## config.mk

```make
export PLATFORM = ihp-sg13g2
export DESIGN_NAME = uart_recv
export DESIGN_NICKNAME = d
export VERILOG_FILES = /design/src/rtl/uart_recv.sv
export SDC_FILE = /design/constraint.sdc
export NUM_CORES = 1
export LEC_CHECK = 0
export ABC_AREA = 1
export BUFFER_PORTS_ARGS = -buffer_cell sg13g2_buf_2
export CORE_AREA = 18 18 97 100
export DETAILED_ROUTE_END_ITERATION = 8
export DIE_AREA = 0 0 115 118
export GPL_ROUTABILITY_DRIVEN = 0
export PLACE_DENSITY = 0.78
export SLEW_MARGIN = 20
export SYNTH_ARGS = -nofsm -noshare
export SYNTH_HDL_FRONTEND = slang
export SYNTH_SLANG_ARGS = --single-unit
```

## constraint.sdc

```tcl
create_clock -name sys_clk -period 1.6 [get_ports sys_clk]
set_input_delay 0.08 -clock sys_clk [delete_from_list [all_inputs] [get_ports sys_clk]]
set_output_delay 0.08 -clock sys_clk [all_outputs]
set_load 0.02 [all_outputs]
```

## src/rtl/uart_recv.sv

```systemverilog
// Purpose  : 8N1 UART receiver, LSB first, mid-bit sampling after a 2-FF synchronizer.
// Latency  : uart_en/frame_err rise 9*BPS_CNT + BPS_CNT/2 + 3 clocks after the start-bit falling edge.
// Backpress: none; uart_en/frame_err are single-cycle pulses, consumer must capture uart_data on uart_en.
// Ports    : sys_clk/sys_rst (async active-low), uart_rxd serial in;
//            uart_data last good byte, uart_en good-byte pulse, frame_err bad-stop pulse, rx_busy not idle.
module uart_recv #(
    parameter int CLK_FREQ = 50000000,
    parameter int UART_BPS = 115200,
    parameter int BPS_CNT  = CLK_FREQ / UART_BPS
) (
    input  logic       sys_clk,
    input  logic       sys_rst,
    input  logic       uart_rxd,
    output logic [7:0] uart_data,
    output logic       uart_en,
    output logic       frame_err,
    output logic       rx_busy
);

    localparam int CNT_W = ($clog2(BPS_CNT) > 16) ? $clog2(BPS_CNT) : 16;
    localparam logic [CNT_W-1:0] CNT_LAST = CNT_W'(BPS_CNT - 1);
    localparam logic [CNT_W-1:0] CNT_MID  = CNT_W'(BPS_CNT / 2);

    typedef enum logic [1:0] {IDLE, START, DATA, STOP} state_t;

    state_t           state_q, state_d;
    logic             rx_meta_q, rx_meta_d;
    logic             rx_s_q, rx_s_d;
    logic             rx_p_q, rx_p_d;
    logic [CNT_W-1:0] clk_cnt_q, clk_cnt_d;
    logic [2:0]       bit_idx_q, bit_idx_d;
    logic [7:0]       shift_reg_q, shift_reg_d;
    logic [7:0]       uart_data_q, uart_data_d;
    logic             uart_en_q, uart_en_d;
    logic             frame_err_q, frame_err_d;
    logic             rx_busy_q, rx_busy_d;

    logic sample_pt;
    logic bit_end;
    logic start_edge;

    assign sample_pt  = (clk_cnt_q == CNT_MID);
    assign bit_end    = (clk_cnt_q == CNT_LAST);
    // Requiring a high-to-low transition keeps a line stuck low from re-triggering.
    assign start_edge = rx_p_q & ~rx_s_q;

    // State register. Synchronizer flops reset high so release never fakes a start edge.
    always_ff @(posedge sys_clk or negedge sys_rst) begin
        if (!sys_rst) begin
            state_q     <= IDLE;
            rx_meta_q   <= 1'b1;
            rx_s_q      <= 1'b1;
            rx_p_q      <= 1'b1;
            clk_cnt_q   <= '0;
            bit_idx_q   <= 3'd0;
            shift_reg_q <= 8'h00;
            uart_data_q <= 8'h00;
            uart_en_q   <= 1'b0;
            frame_err_q <= 1'b0;
            rx_busy_q   <= 1'b0;
        end else begin
            state_q     <= state_d;
            rx_meta_q   <= rx_meta_d;
            rx_s_q      <= rx_s_d;
            rx_p_q      <= rx_p_d;
            clk_cnt_q   <= clk_cnt_d;
            bit_idx_q   <= bit_idx_d;
            shift_reg_q <= shift_reg_d;
            uart_data_q <= uart_data_d;
            uart_en_q   <= uart_en_d;
            frame_err_q <= frame_err_d;
            rx_busy_q   <= rx_busy_d;
        end
    end

    // Next-state logic.
    always_comb begin
        state_d = state_q;
        case (state_q)
            IDLE:  if (start_edge) state_d = START;
            START: begin
                if (sample_pt && rx_s_q) state_d = IDLE;   // start bit gone high: glitch
                else if (bit_end)        state_d = DATA;
            end
            DATA:  if (bit_end && (bit_idx_q == 3'd7)) state_d = STOP;
            // Leave at mid stop bit so a start bit directly after it is caught.
            STOP:  if (sample_pt) state_d = IDLE;
            default: state_d = IDLE;
        endcase
    end

    // Datapath and outputs.
    always_comb begin
        rx_meta_d   = uart_rxd;
        rx_s_d      = rx_meta_q;
        rx_p_d      = rx_s_q;
        clk_cnt_d   = clk_cnt_q;
        bit_idx_d   = bit_idx_q;
        shift_reg_d = shift_reg_q;
        uart_data_d = uart_data_q;
        uart_en_d   = 1'b0;
        frame_err_d = 1'b0;
        rx_busy_d   = (state_d != IDLE);

        // Counter is held at zero in IDLE, so it starts at zero on entry to START.
        if ((state_q == IDLE) || (state_d == IDLE)) begin
            clk_cnt_d = '0;
        end else if (bit_end) begin
            clk_cnt_d = '0;
        end else begin
            clk_cnt_d = clk_cnt_q + CNT_W'(1);
        end

        if (state_q == START) begin
            bit_idx_d = 3'd0;
        end else if ((state_q == DATA) && bit_end) begin
            bit_idx_d = bit_idx_q + 3'd1;
        end

        if ((state_q == DATA) && sample_pt) begin
            shift_reg_d[bit_idx_q] = rx_s_q;
        end

        if ((state_q == STOP) && sample_pt) begin
            uart_en_d   = rx_s_q;
            frame_err_d = ~rx_s_q;
            if (rx_s_q) uart_data_d = shift_reg_q;
        end
    end

    assign uart_data = uart_data_q;
    assign uart_en   = uart_en_q;
    assign frame_err = frame_err_q;
    assign rx_busy   = rx_busy_q;

endmodule

```

## ihp-sg13g2_excerpts/config.mk

```make
# From ihp-sg13g2/config.mk (excerpt)
# The design's config.mk overrides what is set with ?=.
export DONT_USE_CELLS += \
sg13g2_lgcp_1 \
sg13g2_sighold \
sg13g2_slgcp_1 \
sg13g2_dfrbp_2
export IO_PLACER_V ?= Metal2
export IO_PLACER_H ?= Metal3
export CORE_MARGIN ?= 17.5
export PLACE_DENSITY ?= 0.65
export MIN_ROUTING_LAYER    ?= Metal2
export MAX_ROUTING_LAYER    ?= Metal5
```

## ihp-sg13g2_excerpts/tech.lef

```lef
# From ihp-sg13g2/lef/sg13g2_tech.lef (excerpt)
LAYER Metal2
  TYPE ROUTING ;
  DIRECTION VERTICAL ;
  PITCH 0.48 ;
  WIDTH 0.20 ;
END Metal2
LAYER Metal3
  TYPE ROUTING ;
  DIRECTION HORIZONTAL ;
  PITCH 0.42 ;
  WIDTH 0.20 ;
END Metal3
LAYER Metal4
  TYPE ROUTING ;
  DIRECTION VERTICAL ;
  PITCH 0.48 ;
  WIDTH 0.20 ;
END Metal4
LAYER Metal5
  TYPE ROUTING ;
  DIRECTION HORIZONTAL ;
  PITCH 0.42 ;
  WIDTH 0.20 ;
END Metal5
# From ihp-sg13g2/lef/sg13g2_stdcell.lef (excerpt)
SITE CoreSite
  CLASS CORE ;
  SIZE 0.48 BY 3.78 ;
END CoreSite
```

## ihp-sg13g2_excerpts/setRC.tcl

```tcl
# From ihp-sg13g2/setRC.tcl (excerpt)
# kohm/um and pF/um, for estimates until the routed wires are extracted.
set_layer_rc -layer Metal2 -resistance 2.53519E-03 -capacitance 1.69121E-04
set_layer_rc -layer Metal3 -resistance 1.54329E-03 -capacitance 1.82832E-04
set_layer_rc -layer Metal4 -resistance 6.31424E-04 -capacitance 1.66454E-04
set_layer_rc -layer Metal5 -resistance 6.84051E-04 -capacitance 8.57431E-05
set_wire_rc -signal -resistance 2.07259E-03 -capacitance 1.73072E-04
set_wire_rc -clock -resistance 2.48603E-03 -capacitance 1.44812E-04
```

## ihp-sg13g2_excerpts/cells.lib

```liberty
/* Excerpt of the cell library that the flow read, with its values unchanged. It holds, for a
   selection of cell families, the type with the most total area after synthesis of the first run.
   It also covers part of the worst setup path after synthesis of the first run. Delay tables are
   given for some arcs of that path, cut to the rows and columns near its slews and loads. Further
   tables are examples, with their first few index points only. Everything else is left out. */
/* ihp-sg13g2/lib/sg13g2_stdcell_typ_1p20V_25C.lib */
library (sg13g2_stdcell_typ_1p20V_25C) {
  delay_model : table_lookup;
  capacitive_load_unit (1,pf);
  leakage_power_unit : "1pW";
  time_unit : "1ns";
  voltage_unit : "1V";
  input_threshold_pct_fall : 50;
  input_threshold_pct_rise : 50;
  nom_temperature : 25;
  nom_voltage : 1.2;
  output_threshold_pct_fall : 50;
  output_threshold_pct_rise : 50;
  slew_lower_threshold_pct_fall : 20;
  slew_lower_threshold_pct_rise : 20;
  slew_upper_threshold_pct_fall : 80;
  slew_upper_threshold_pct_rise : 80;
  operating_conditions (sg13g2_stdcell_typ_1p20V_25C) {
    process : 1;
    temperature : 25;
    voltage : 1.2;
  }
  lu_table_template (TIMING_DELAY_7x7ds1) {
    variable_1 : input_net_transition;
    variable_2 : total_output_net_capacitance;
  }
  power_lut_template (passive_POWER_7x1ds1) {
    variable_1 : input_transition_time;
  }
  cell (sg13g2_dfrbpq_1) {
    area : 48.9888;
    cell_leakage_power : 510.516;
    pin (Q) {
      direction : "output";
      function : "IQ";
      max_capacitance : 0.3;
      timing () {
        related_pin : "CLK";
        timing_sense : non_unate;
        timing_type : rising_edge;
        cell_rise (TIMING_DELAY_7x7ds1) {
          index_1 ("0.0186, 0.0966, 0.174");
          index_2 ("0.001, 0.0234, 0.039, 0.0648");
          values ( \
            "0.156312, 0.221556, 0.264872, 0.336742", \
            "0.193883, 0.259702, 0.303134, 0.374646", \
            "0.219552, 0.28525, 0.328671, 0.400172" \
          );
        }
      }
    }
    pin (CLK) {
      direction : "input";
      capacitance : 0.00276968;
      internal_power () {
        rise_power (passive_POWER_7x1ds1) {
          index_1 ("0.0186, 0.0966, 0.174");
          values ( \
            "0.0110468, 0.0106605, 0.0106869" \
          );
        }
      }
    }
    pin (D) {
      direction : "input";
      capacitance : 0.00141962;
    }
    pin (RESET_B) {
      direction : "input";
      capacitance : 0.00508666;
    }
    ff (IQ,IQN) {
      clear : "RESET_B'";
      clocked_on : "CLK";
      next_state : "D";
    }
  }
  cell (sg13g2_inv_8) {
    area : 18.144;
    pin (Y) {
      direction : "output";
      function : "!(A)";
      max_capacitance : 2.4;
      timing () {
        related_pin : "A";
        timing_sense : negative_unate;
        timing_type : combinational;
        cell_fall (TIMING_DELAY_7x7ds1) {
          index_1 ("0.0966, 0.174, 0.3294");
          index_2 ("0.001, 0.1872");
          values ( \
            "0.0310848, 0.117886", \
            "0.0387197, 0.151832", \
            "0.0482215, 0.202612" \
          );
        }
      }
    }
    pin (A) {
      direction : "input";
      capacitance : 0.0224507;
    }
  }
  cell (sg13g2_nand2_1) {
    area : 7.2576;
    cell_leakage_power : 81.2456;
    pin (Y) {
      direction : "output";
      function : "!(A*B)";
      max_capacitance : 0.3;
    }
    pin (A) {
      direction : "input";
      capacitance : 0.00288593;
    }
    pin (B) {
      direction : "input";
      capacitance : 0.00297812;
    }
  }
  cell (sg13g2_nand4_1) {
    area : 10.8864;
    pin (Y) {
      direction : "output";
      function : "!(A*B*C*D)";
      max_capacitance : 0.3;
      timing () {
        related_pin : "A";
        timing_sense : negative_unate;
        timing_type : combinational;
        cell_fall (TIMING_DELAY_7x7ds1) {
          index_1 ("0.0966, 0.174, 0.3294");
          index_2 ("0.001, 0.0234");
          values ( \
            "0.0832838, 0.269501", \
            "0.101703, 0.302745", \
            "0.128065, 0.362824" \
          );
        }
      }
    }
    pin (A) {
      direction : "input";
      capacitance : 0.00287103;
    }
    pin (B) {
      direction : "input";
      capacitance : 0.00301034;
    }
    pin (C) {
      direction : "input";
      capacitance : 0.00302907;
    }
    pin (D) {
      direction : "input";
      capacitance : 0.00299934;
    }
  }
  cell (sg13g2_nor2_1) {
    area : 7.2576;
    cell_leakage_power : 82.9235;
    pin (Y) {
      direction : "output";
      function : "!(A+B)";
      max_capacitance : 0.3;
    }
    pin (A) {
      direction : "input";
      capacitance : 0.00304068;
    }
    pin (B) {
      direction : "input";
      capacitance : 0.00291906;
    }
  }
  cell (sg13g2_nor3_2) {
    area : 16.3296;
    pin (Y) {
      direction : "output";
      function : "!(A+B+C)";
      max_capacitance : 0.6;
      timing () {
        related_pin : "C";
        timing_sense : negative_unate;
        timing_type : combinational;
        cell_rise (TIMING_DELAY_7x7ds1) {
          index_1 ("0.0186, 0.0966, 0.174, 0.3294");
          index_2 ("0.001, 0.0468");
          values ( \
            "0.0462979, 0.253526", \
            "0.0695274, 0.282839", \
            "0.0837911, 0.313448", \
            "0.103388, 0.372808" \
          );
        }
      }
    }
    pin (A) {
      direction : "input";
      capacitance : 0.00575969;
    }
    pin (B) {
      direction : "input";
      capacitance : 0.0057518;
    }
    pin (C) {
      direction : "input";
      capacitance : 0.00557185;
    }
  }
}
```

# Use of the excerpt's cells after synthesis of the first run
[synth_cell_usage]
columns = ["lib_cell", "count", "total_area_um2"]
rows = [
  ["dfrbpq_1", 43, 2106.5],
  ["nor2_1", 29, 210.5],
  ["nand2_1", 22, 159.7],
  ["nor3_2", 3, 49.0],
  ["nand4_1", 2, 21.8],
  ["inv_8", 1, 18.1],
  ["other types (16)", 95, 887.2],
  ["total", 195, 3452.8],
]

# Worst setup path after synthesis of the first run, arc by arc
# Ideal clock, no wire load.
[synth_launch]
path_type = "register to register"
launch_clock_arrival_ns = 0.0000
[synth_path_arcs]
columns = ["lib_cell", "pins", "edge_in_out", "input_transition_ns", "fanout", "load_pF", "cell_delay_ns", "out_arrival_ns"]
rows = [
  ["dfrbpq_1", "CLK -> Q", "rise -> rise", 0.0000, 2, 0.0258, 0.2191, 0.2191],
  ["inv_8", "A -> Y", "rise -> fall", 0.1127, 3, 0.0118, 0.0380, 0.2572],
  ["nor3_2", "A -> Y", "fall -> rise", 0.0257, 4, 0.0139, 0.1299, 0.3870],
  ["nand4_1", "A -> Y", "rise -> fall", 0.1255, 3, 0.0133, 0.1953, 0.5823],
  ["nor3_2", "C -> Y", "fall -> rise", 0.1883, 4, 0.0114, 0.1387, 0.7210],
  ["nand3_1", "A -> Y", "rise -> fall", 0.1296, 3, 0.0111, 0.1463, 0.8674],
  ["nor3_2", "C -> Y", "fall -> rise", 0.1280, 4, 0.0146, 0.1404, 1.0078],
  ["nand2_2", "A -> Y", "rise -> fall", 0.1393, 2, 0.0083, 0.0767, 1.0845],
  ["nand2b_2", "B -> Y", "fall -> rise", 0.0572, 1, 0.0027, 0.0323, 1.1168],
  ["nor2b_2", "B_N -> Y", "rise -> rise", 0.0248, 1, 0.0014, 0.0828, 1.1996],
]
[synth_path_end]
arrival_time_ns = 1.1996
required_ns = 1.4806
setup_slack_ns = 0.2810

==> results of run 1 <==
[stage by stage]
step                      area [um2]  TNS, ps
after global placement          3680        0
final                           3896        0
after global routing            3896   -181.5
after detailed placement        3680        0
after floorplan                 3453        0
after CTS                       3854        0
[registers in the layout, summed over array words and instances (netlist names)]
name         count
rx_busy          1
state_q          2
uart_en          1
shift_reg_q      8
rx_p_q           1
rx_p_d           1
uart_data        8
clk_cnt_q       16
rx_meta_q        1
frame_err        1
bit_idx_q        3
[placed cells by master, fill, tap and decap left out]
cell           count
nor4_1             2
buf_2             13
nand4_1            2
dlygate4sd3_1      1
nand2b_1           1
nor2b_2            1
o21ai_1            8
nand2_1           20
and2_1             2
nor3_1            13
dfrbpq_1          43
nor3_2             4
nor4_2             1
nor2_1            26
nor2_2             3
nand3_1           12
buf_4              9
xnor2_1            5
nand2b_2           1
inv_8              1
buf_1             17
nand2_2            4
nor2b_1            2
a21oi_2            1
inv_2              1
mux2_1             8
a21oi_1            8
inv_1             29
[what timing repair did]
action / CTS / global route
endpoints found under the hold margin: 1 / 0
setup endpoints to repair: 0 / 13
gates resized for setup: 0 / 8
hold buffers: 1 / 0
[power by group]
| group | internal, mW | switching [mW] | total (mW) |
|---|---|---|---|
| sequential | 1.51 | 0.0399 | 1.55 |
| combinational | 0.0496 | 0.0768 | 0.126 |
| clock | 0.216 | 0.238 | 0.454 |
[worst paths after layout]
| path | from | slack (ps) | end |
|---|---|---|---|
| min in group sys_clk | rx_meta_q | 200 | rx_p_d |
| max in group asynchronous | sys_rst | 1040 | clk_cnt_q[7] |
| min | sys_rst | 50 | clk_cnt_q[11] |
| min reg2reg | rx_meta_q | 200 | rx_p_d |
| max | clk_cnt_q[2] | 80 | clk_cnt_q[12] |
| max reg2reg | clk_cnt_q[2] | 80 | clk_cnt_q[12] |
[per-layer routing]
metal | track usage | vias up
Metal1 | - | 753
Metal5 | 0 | -
Metal3 | 0.08274 | 14
Metal2 | 0.1396 | 602
Metal4 | 0 | 2
[layout make-up]
cell class / count / area (um2)
multi-input cells: 124 / 1217
clock inverters: 5 / 27.22
flip-flops and latches: 43 / 2107
fillers: 310 / 2353
inverters: 26 / 156.0
clock buffers: 9 / 130.6
repair buffers: 31 / 257.6
[kinds of logic (layout without fill, tap and decap cells)]
| logic type | Yosys count | after routing | synth area share |
|---|---|---|---|
| AO/OA/AOI/OAI | 17 | 17 | 0.04467 |
| XOR/XNOR | 5 | 5 | 0.02102 |
| buffers and inverters | 28 | 71 | 0.04940 |
| flip-flops | 43 | 43 | 0.6101 |
| multiplexers | 8 | 8 | 0.04204 |
| AND/OR/NAND/NOR | 94 | 94 | 0.2328 |
==> metrics.md, run 1 <==
| Metric | Value |
|---|---|
| Max IR drop VDD | `around 3.3 mV` |
| Overall die width | `115 um` |
| Post-placement cell count | `between 200 and 250` |
| Via density | `5.761` |
| Top-count cell post-synth | `dfrbpq_1` |
| Worst path most repeated cell | `nor3_1` |
| Detailed placement HPWL | `3543 um` |
| Metal3 wire length | `2026 um` |
| Final worst setup slack | `83.85 ps` |
| Leak | `166.3 nW` |
| # IOs | `14` |
| Detail Route Antenna Nets | `0` |
| Final worst path period share | `0.9476` |
| Max-cap viol count | `0` |
| Fmax | `between 0.6 and 0.7 GHz` |
| DRT Pass-1 Iters | `4` |
| Sequential fraction of the synthesis area | `0.6101` |
| Top cell type's share of synthesized area | `0.6101` |
| Starting Density | `0.5526` |
| Core area | `0.006249 mm2` |
| Total gr overflow | `0` |
| Root buf cell | `buf_4` |
| Fin util | `0.6234` |
| Max-slew violations | `0` |
| Post-synthesis cell type count | `22` |
| Worst path cell trace | `inv_8, nand2b_1, nor3_1, and2_1, nand2_1, buf_1, nor3_1, nor2_2, a21oi_2, inv_2, buf_1, nor3_1` |
| Wire per inst | `20.44 um` |
| Rows | `21` |
| Die H | `roughly 120 um` |
| Mapped Nets | `198` |
| Crit path kind | `reg2reg` |
| Die area | `0.01357 mm2` |
| Cells on worst reg2reg path | `12` |
| Gr usage total | `0.05425` |
| Top cells by area in the synthesized netlist | `dfrbpq_1 (61%), nor2_1 (6.1%), nand2_1 (4.6%)` |
| Max stage delay cell, worst path | `dfrbpq_1` |
| Clock skew | `3.490 ps` |
| Initial antenna violation count | `0` |
| Vias in the first global route | `about 1400` |
| Critical Path RT | `1690 ps` |
| Placement Setup Slack | `88.97 ps` |
| Worst Setup End Kind | `flip-flop` |
| ANT cells | `0` |
| Mapped Area | `0.003453 mm2` |
| Worst-Skew Late Latency | `230 ps` |
| Top post-synthesis cells by count | `dfrbpq_1 (43), nor2_1 (29), inv_1 (24)` |
| Power Total | `2.130 mW` |
| Min cycle time layout | `1516 ps` |
| Mapped Cells | `195` |
| Setup repair bufs after CTS | `0` |
| Worst Hold Class | `in2async` |
| Largest stage delay, worst path | `230 ps` |
| IO buf count | `13` |
| Area Overhead vs Synth | `12.82%` |
| Final setup vio count | `0` |
| Yosys warns | `1` |
| Type of origin of the critical path | `flip-flop` |
| Max-fanout violation count | `0` |
| Delay-heaviest family, CP | `simple AND/OR/NAND/NOR gates` |
| # DRC | `0` |
| DR top layer | `Metal5` |
| 1st-iter DRT viols | `80` |
| Metal4 wire len | `approximately 73 um` |
| Synth Flop Type | `dfrbpq_1` |
| Worst-Margin Slew | `approximately 220 ps` |
| Final nets | `around 240` |
| Reg clk slew, reported paths | `roughly 40 ps` |
| CP Buf/Inv Count | `4` |
| Post-Syn Area per Cell | `17.71 um2` |
| Synthesized flop and latch total | `43` |
| CTS HTree Levels | `3` |
| Pin count of the biggest net entering global routing | `9` |
| CTS buffer count | `9` |
| Run status | `completed` |
| Post-synth top area cell | `dfrbpq_1` |
| Post-route insts no fill | `238` |
| Longest Clk Path Bufs | `2` |
| Relative slew slack | `0.9126` |
| Final wirelength | `4865 um` |
| Final hold violation count | `0` |
| PwrDens | `546.8 mW/mm2` |
| Minimum hold slack | `51.45 ps` |
| Vias | `1371` |
| TritonCTS clock tree | `done` |
| Wl on Metal2 | `about 2800 um` |
| CP Max Fanout | `7` |
| Number of clock sinks | `43` |
| Tap cells | `0` |
| First-pass GRT wire length | `8078 um` |
| Share of cells above drive strength 1 | `0.1639` |
| Levels on crit path | `12` |
| Crit path arrival time | `1600 ps` |
(Power assumes the default switching activity.)
==> run 2, diff against run 1 <==
--- a/config.mk
+++ b/config.mk
@@ -7,11 +7,11 @@
 export LEC_CHECK = 0
 export ABC_AREA = 1
 export BUFFER_PORTS_ARGS = -buffer_cell sg13g2_buf_2
-export CORE_AREA = 18 18 97 100
+export CORE_AREA = 18 18 112 87
 export DETAILED_ROUTE_END_ITERATION = 8
-export DIE_AREA = 0 0 115 118
+export DIE_AREA = 0 0 130 105
 export GPL_ROUTABILITY_DRIVEN = 0
-export PLACE_DENSITY = 0.78
+export PLACE_DENSITY = 0.79
 export SLEW_MARGIN = 20
 export SYNTH_ARGS = -nofsm -noshare
 export SYNTH_HDL_FRONTEND = slang
==> metrics.md, run 2 (synthesis gave the netlist of run 1 again) <==
| Metric | Value |
|---|---|
| Min cycle time layout | `1476 ps (-40.45 ps)` |
| Leak | `175.0 nW (+5.2%)` |
| Final wirelength | `4756 um (-2.2%)` |
| Rows | `18 (-14%)` |
| Biggest register | `clk_cnt_q` |
| Reg clk slew, reported paths | `40 ps (about the same)` |
| Type of origin of the critical path | `flip-flop` |
| # IOs | `14 (unchanged)` |
| Worst path most repeated cell | `nor3_2` |
| Max-slew violations | `0 (unchanged)` |
| Share of cells above drive strength 1 | `0.1752 (+0.01135)` |
| CTS HTree Levels | `3 (unchanged)` |
| Critical Path RT | `1700 ps (about the same)` |
| Final setup vio count | `0 (unchanged)` |
| Root buf cell | `buf_4` |
| Via density | `5.808 (+0.82%)` |
| Relative slew slack | `0.9103 (-0.002262)` |
| CP Buf/Inv Count | `3 (-1)` |
| Tap cells | `0 (unchanged)` |
| Crit path arrival time | `1580 ps (-20 ps)` |
| Flop-to-flop setup slack | `120 ps (+40 ps)` |
| Starting Density | `0.5422 (-0.01039)` |
| IO buf count | `13 (unchanged)` |
| Run status | `completed` |
| ANT cells | `0 (unchanged)` |
| Max stage delay cell, worst path | `dfrbpq_1` |
| Worst-Skew Late Latency | `220 ps (about the same)` |
| Most common cell after layout, fill and taps aside | `dfrbpq_1` |
| Max IR drop VDD | `9.905 mV (+200%)` |
| Worst Hold Class | `in2async` |
| Core area | `0.006369 mm2 (+1.9%)` |
| PwrDens | `548.7 mW/mm2 (+0.36%)` |
| Wire per inst | `20.32 um (-0.57%)` |
| Detailed placement HPWL | `3615 um (+2.0%)` |
| Vias | `1359 (-0.88%)` |
| Vias in the first global route | `1447 (+3.7%)` |
| Overall die width | `130 um (+13%)` |
| Area Overhead vs Synth | `12.03%` |
| Max-cap viol count | `0 (unchanged)` |
| Longest Clk Path Bufs | `2 (unchanged)` |
| Final hold violation count | `0 (unchanged)` |
| Filler cells | `322 (+3.9%)` |
| Most frequent cells in the layout | `dfrbpq_1 (43), inv_1 (29), nor2_1 (25), nand2_1 (20), buf_2 (14)` |
| Max-fanout violation count | `0 (unchanged)` |
| Minimum hold slack | `60.38 ps (+8.926 ps)` |
| Final nets | `234 (-1.7%)` |
| Fmax | `0.6776 GHz (+2.7%)` |
| Max reg flops | `16 (unchanged)` |
| Detail Route Antenna Nets | `0 (unchanged)` |
| Power Total | `2.123 mW (-0.34%)` |
| Worst-Margin Slew | `224.9 ps (+5.673 ps)` |
| Initial antenna violation count | `0 (unchanged)` |
| CTS buffer count | `9 (unchanged)` |
| Die area | `0.01365 mm2 (+0.59%)` |
| Worst path cell trace | `inv_1, nand4_1, nor3_2, nand2_2, a21oi_1, nand2_1, nor2_2, a21oi_2, inv_2, buf_2, nor3_2` |
| CP Max Fanout | `7 (unchanged)` |
| Gr usage total | `0.05211 (-0.002140)` |
| Final worst path period share | `0.9223 (-0.02528)` |
| Number of clock sinks | `43 (unchanged)` |
| First-pass GRT wire length | `7848 um (-2.8%)` |
| Total gr overflow | `0 (unchanged)` |
| Delay-heaviest family, CP | `simple AND/OR/NAND/NOR gates` |
| Clock skew | `2.612 ps (-0.8782 ps)` |
| DRT Pass-1 Iters | `4 (unchanged)` |
| Crit Reg-Reg Endpoint | `clk_cnt_q[13]` |
| Die H | `105 um (-11%)` |
| Pin count of the biggest net entering global routing | `9 (unchanged)` |
| 1st-iter DRT viols | `77 (-3.8%)` |
| FF/Latch Area | `0.002107 mm2 (unchanged)` |
| Worst Setup End Kind | `flip-flop` |
| # DRC | `0 (unchanged)` |
| Reg2reg start | `clk_cnt_q[8]` |
| Largest stage delay, worst path | `200 ps (-30 ps)` |
| Multi-input gate area | `0.001217 mm2 (unchanged)` |
| Crit path kind | `reg2reg` |
| Cells on worst reg2reg path | `11 (-1)` |
| TritonCTS clock tree | `done` |
[run 2: routing by layer]
| metal | vias up | share of wire | wire length (um) | GRT usage |
|---|---|---|---|---|
| Metal2 | 598 | 0.49 | 2348 | 0.1245 |
| Metal3 | 18 | 0.48 | 2303 | 0.08903 |
| Metal5 | - | 0 | 0 | 0 |
| Metal4 | 0 | 0.022 | 104 | 0 |
| Metal1 | 743 | - | - | - |
[run 2: report_power, final]
| part | internal (mW) | total (mW) | switching, mW |
|---|---|---|---|
| Combinational | 0.0494 | 0.128 | 0.0786 |
| Sequential | 1.51 | 1.55 | 0.0391 |
| Clock | 0.216 | 0.445 | 0.230 |
| Total | 1.78 | 2.12 | 0.347 |
[run 2: layout make-up]
| class | count | share of cell area |
|---|---|---|
| clock inverters | 5 | 0.007036 |
| repair buffers | 27 | 0.05957 |
| flip-flops and latches | 43 | 0.5446 |
| multi-input cells | 124 | 0.3147 |
| inverters | 26 | 0.04034 |
| clock buffers | 9 | 0.03377 |
[run 2: timing repair]
action                                  4_1_cts  5_1_grt
hold endpoints to repair                      1        0
setup buffers                                 0        0
pin swaps                                     0        0
endpoints found under the setup margin        7       23
hold buffers                                  1        0
gates resized for setup                       1        8
[run 2: worst max path at each step]
stage	to	from	cells after the start
after detailed placement	clk_cnt_q[13]	clk_cnt_q[8]	11
after global placement	clk_cnt_q[13]	clk_cnt_q[8]	11
after global routing	clk_cnt_q[13]	clk_cnt_q[8]	11
after CTS	clk_cnt_q[13]	clk_cnt_q[8]	11
after floorplan	clk_cnt_q[15]	clk_cnt_q[2]	9
final	clk_cnt_q[13]	clk_cnt_q[8]	11
[run 2: through the flow]
| step | worst slack [ps] | area, um2 | setup TNS, ps | util | cells |
|---|---|---|---|---|---|
| 2_1_floorplan | 281.0 | 3453 | 0 | - | 195 |
| 3_3_place_gp | 78.15 | 3652 | 0 | 0.5735 | 219 |
| 3_5_place_dp | -1.886 | 3652 | -1.886 | 0.5735 | 219 |
| 4_1_cts | 8.913 | 3832 | 0 | 0.6017 | 234 |
| 5_1_grt | -29.43 | 3868 | -116.7 | 0.6074 | 234 |
| 6_report | 124.3 | 3868 | 0 | 0.6074 | 234 |
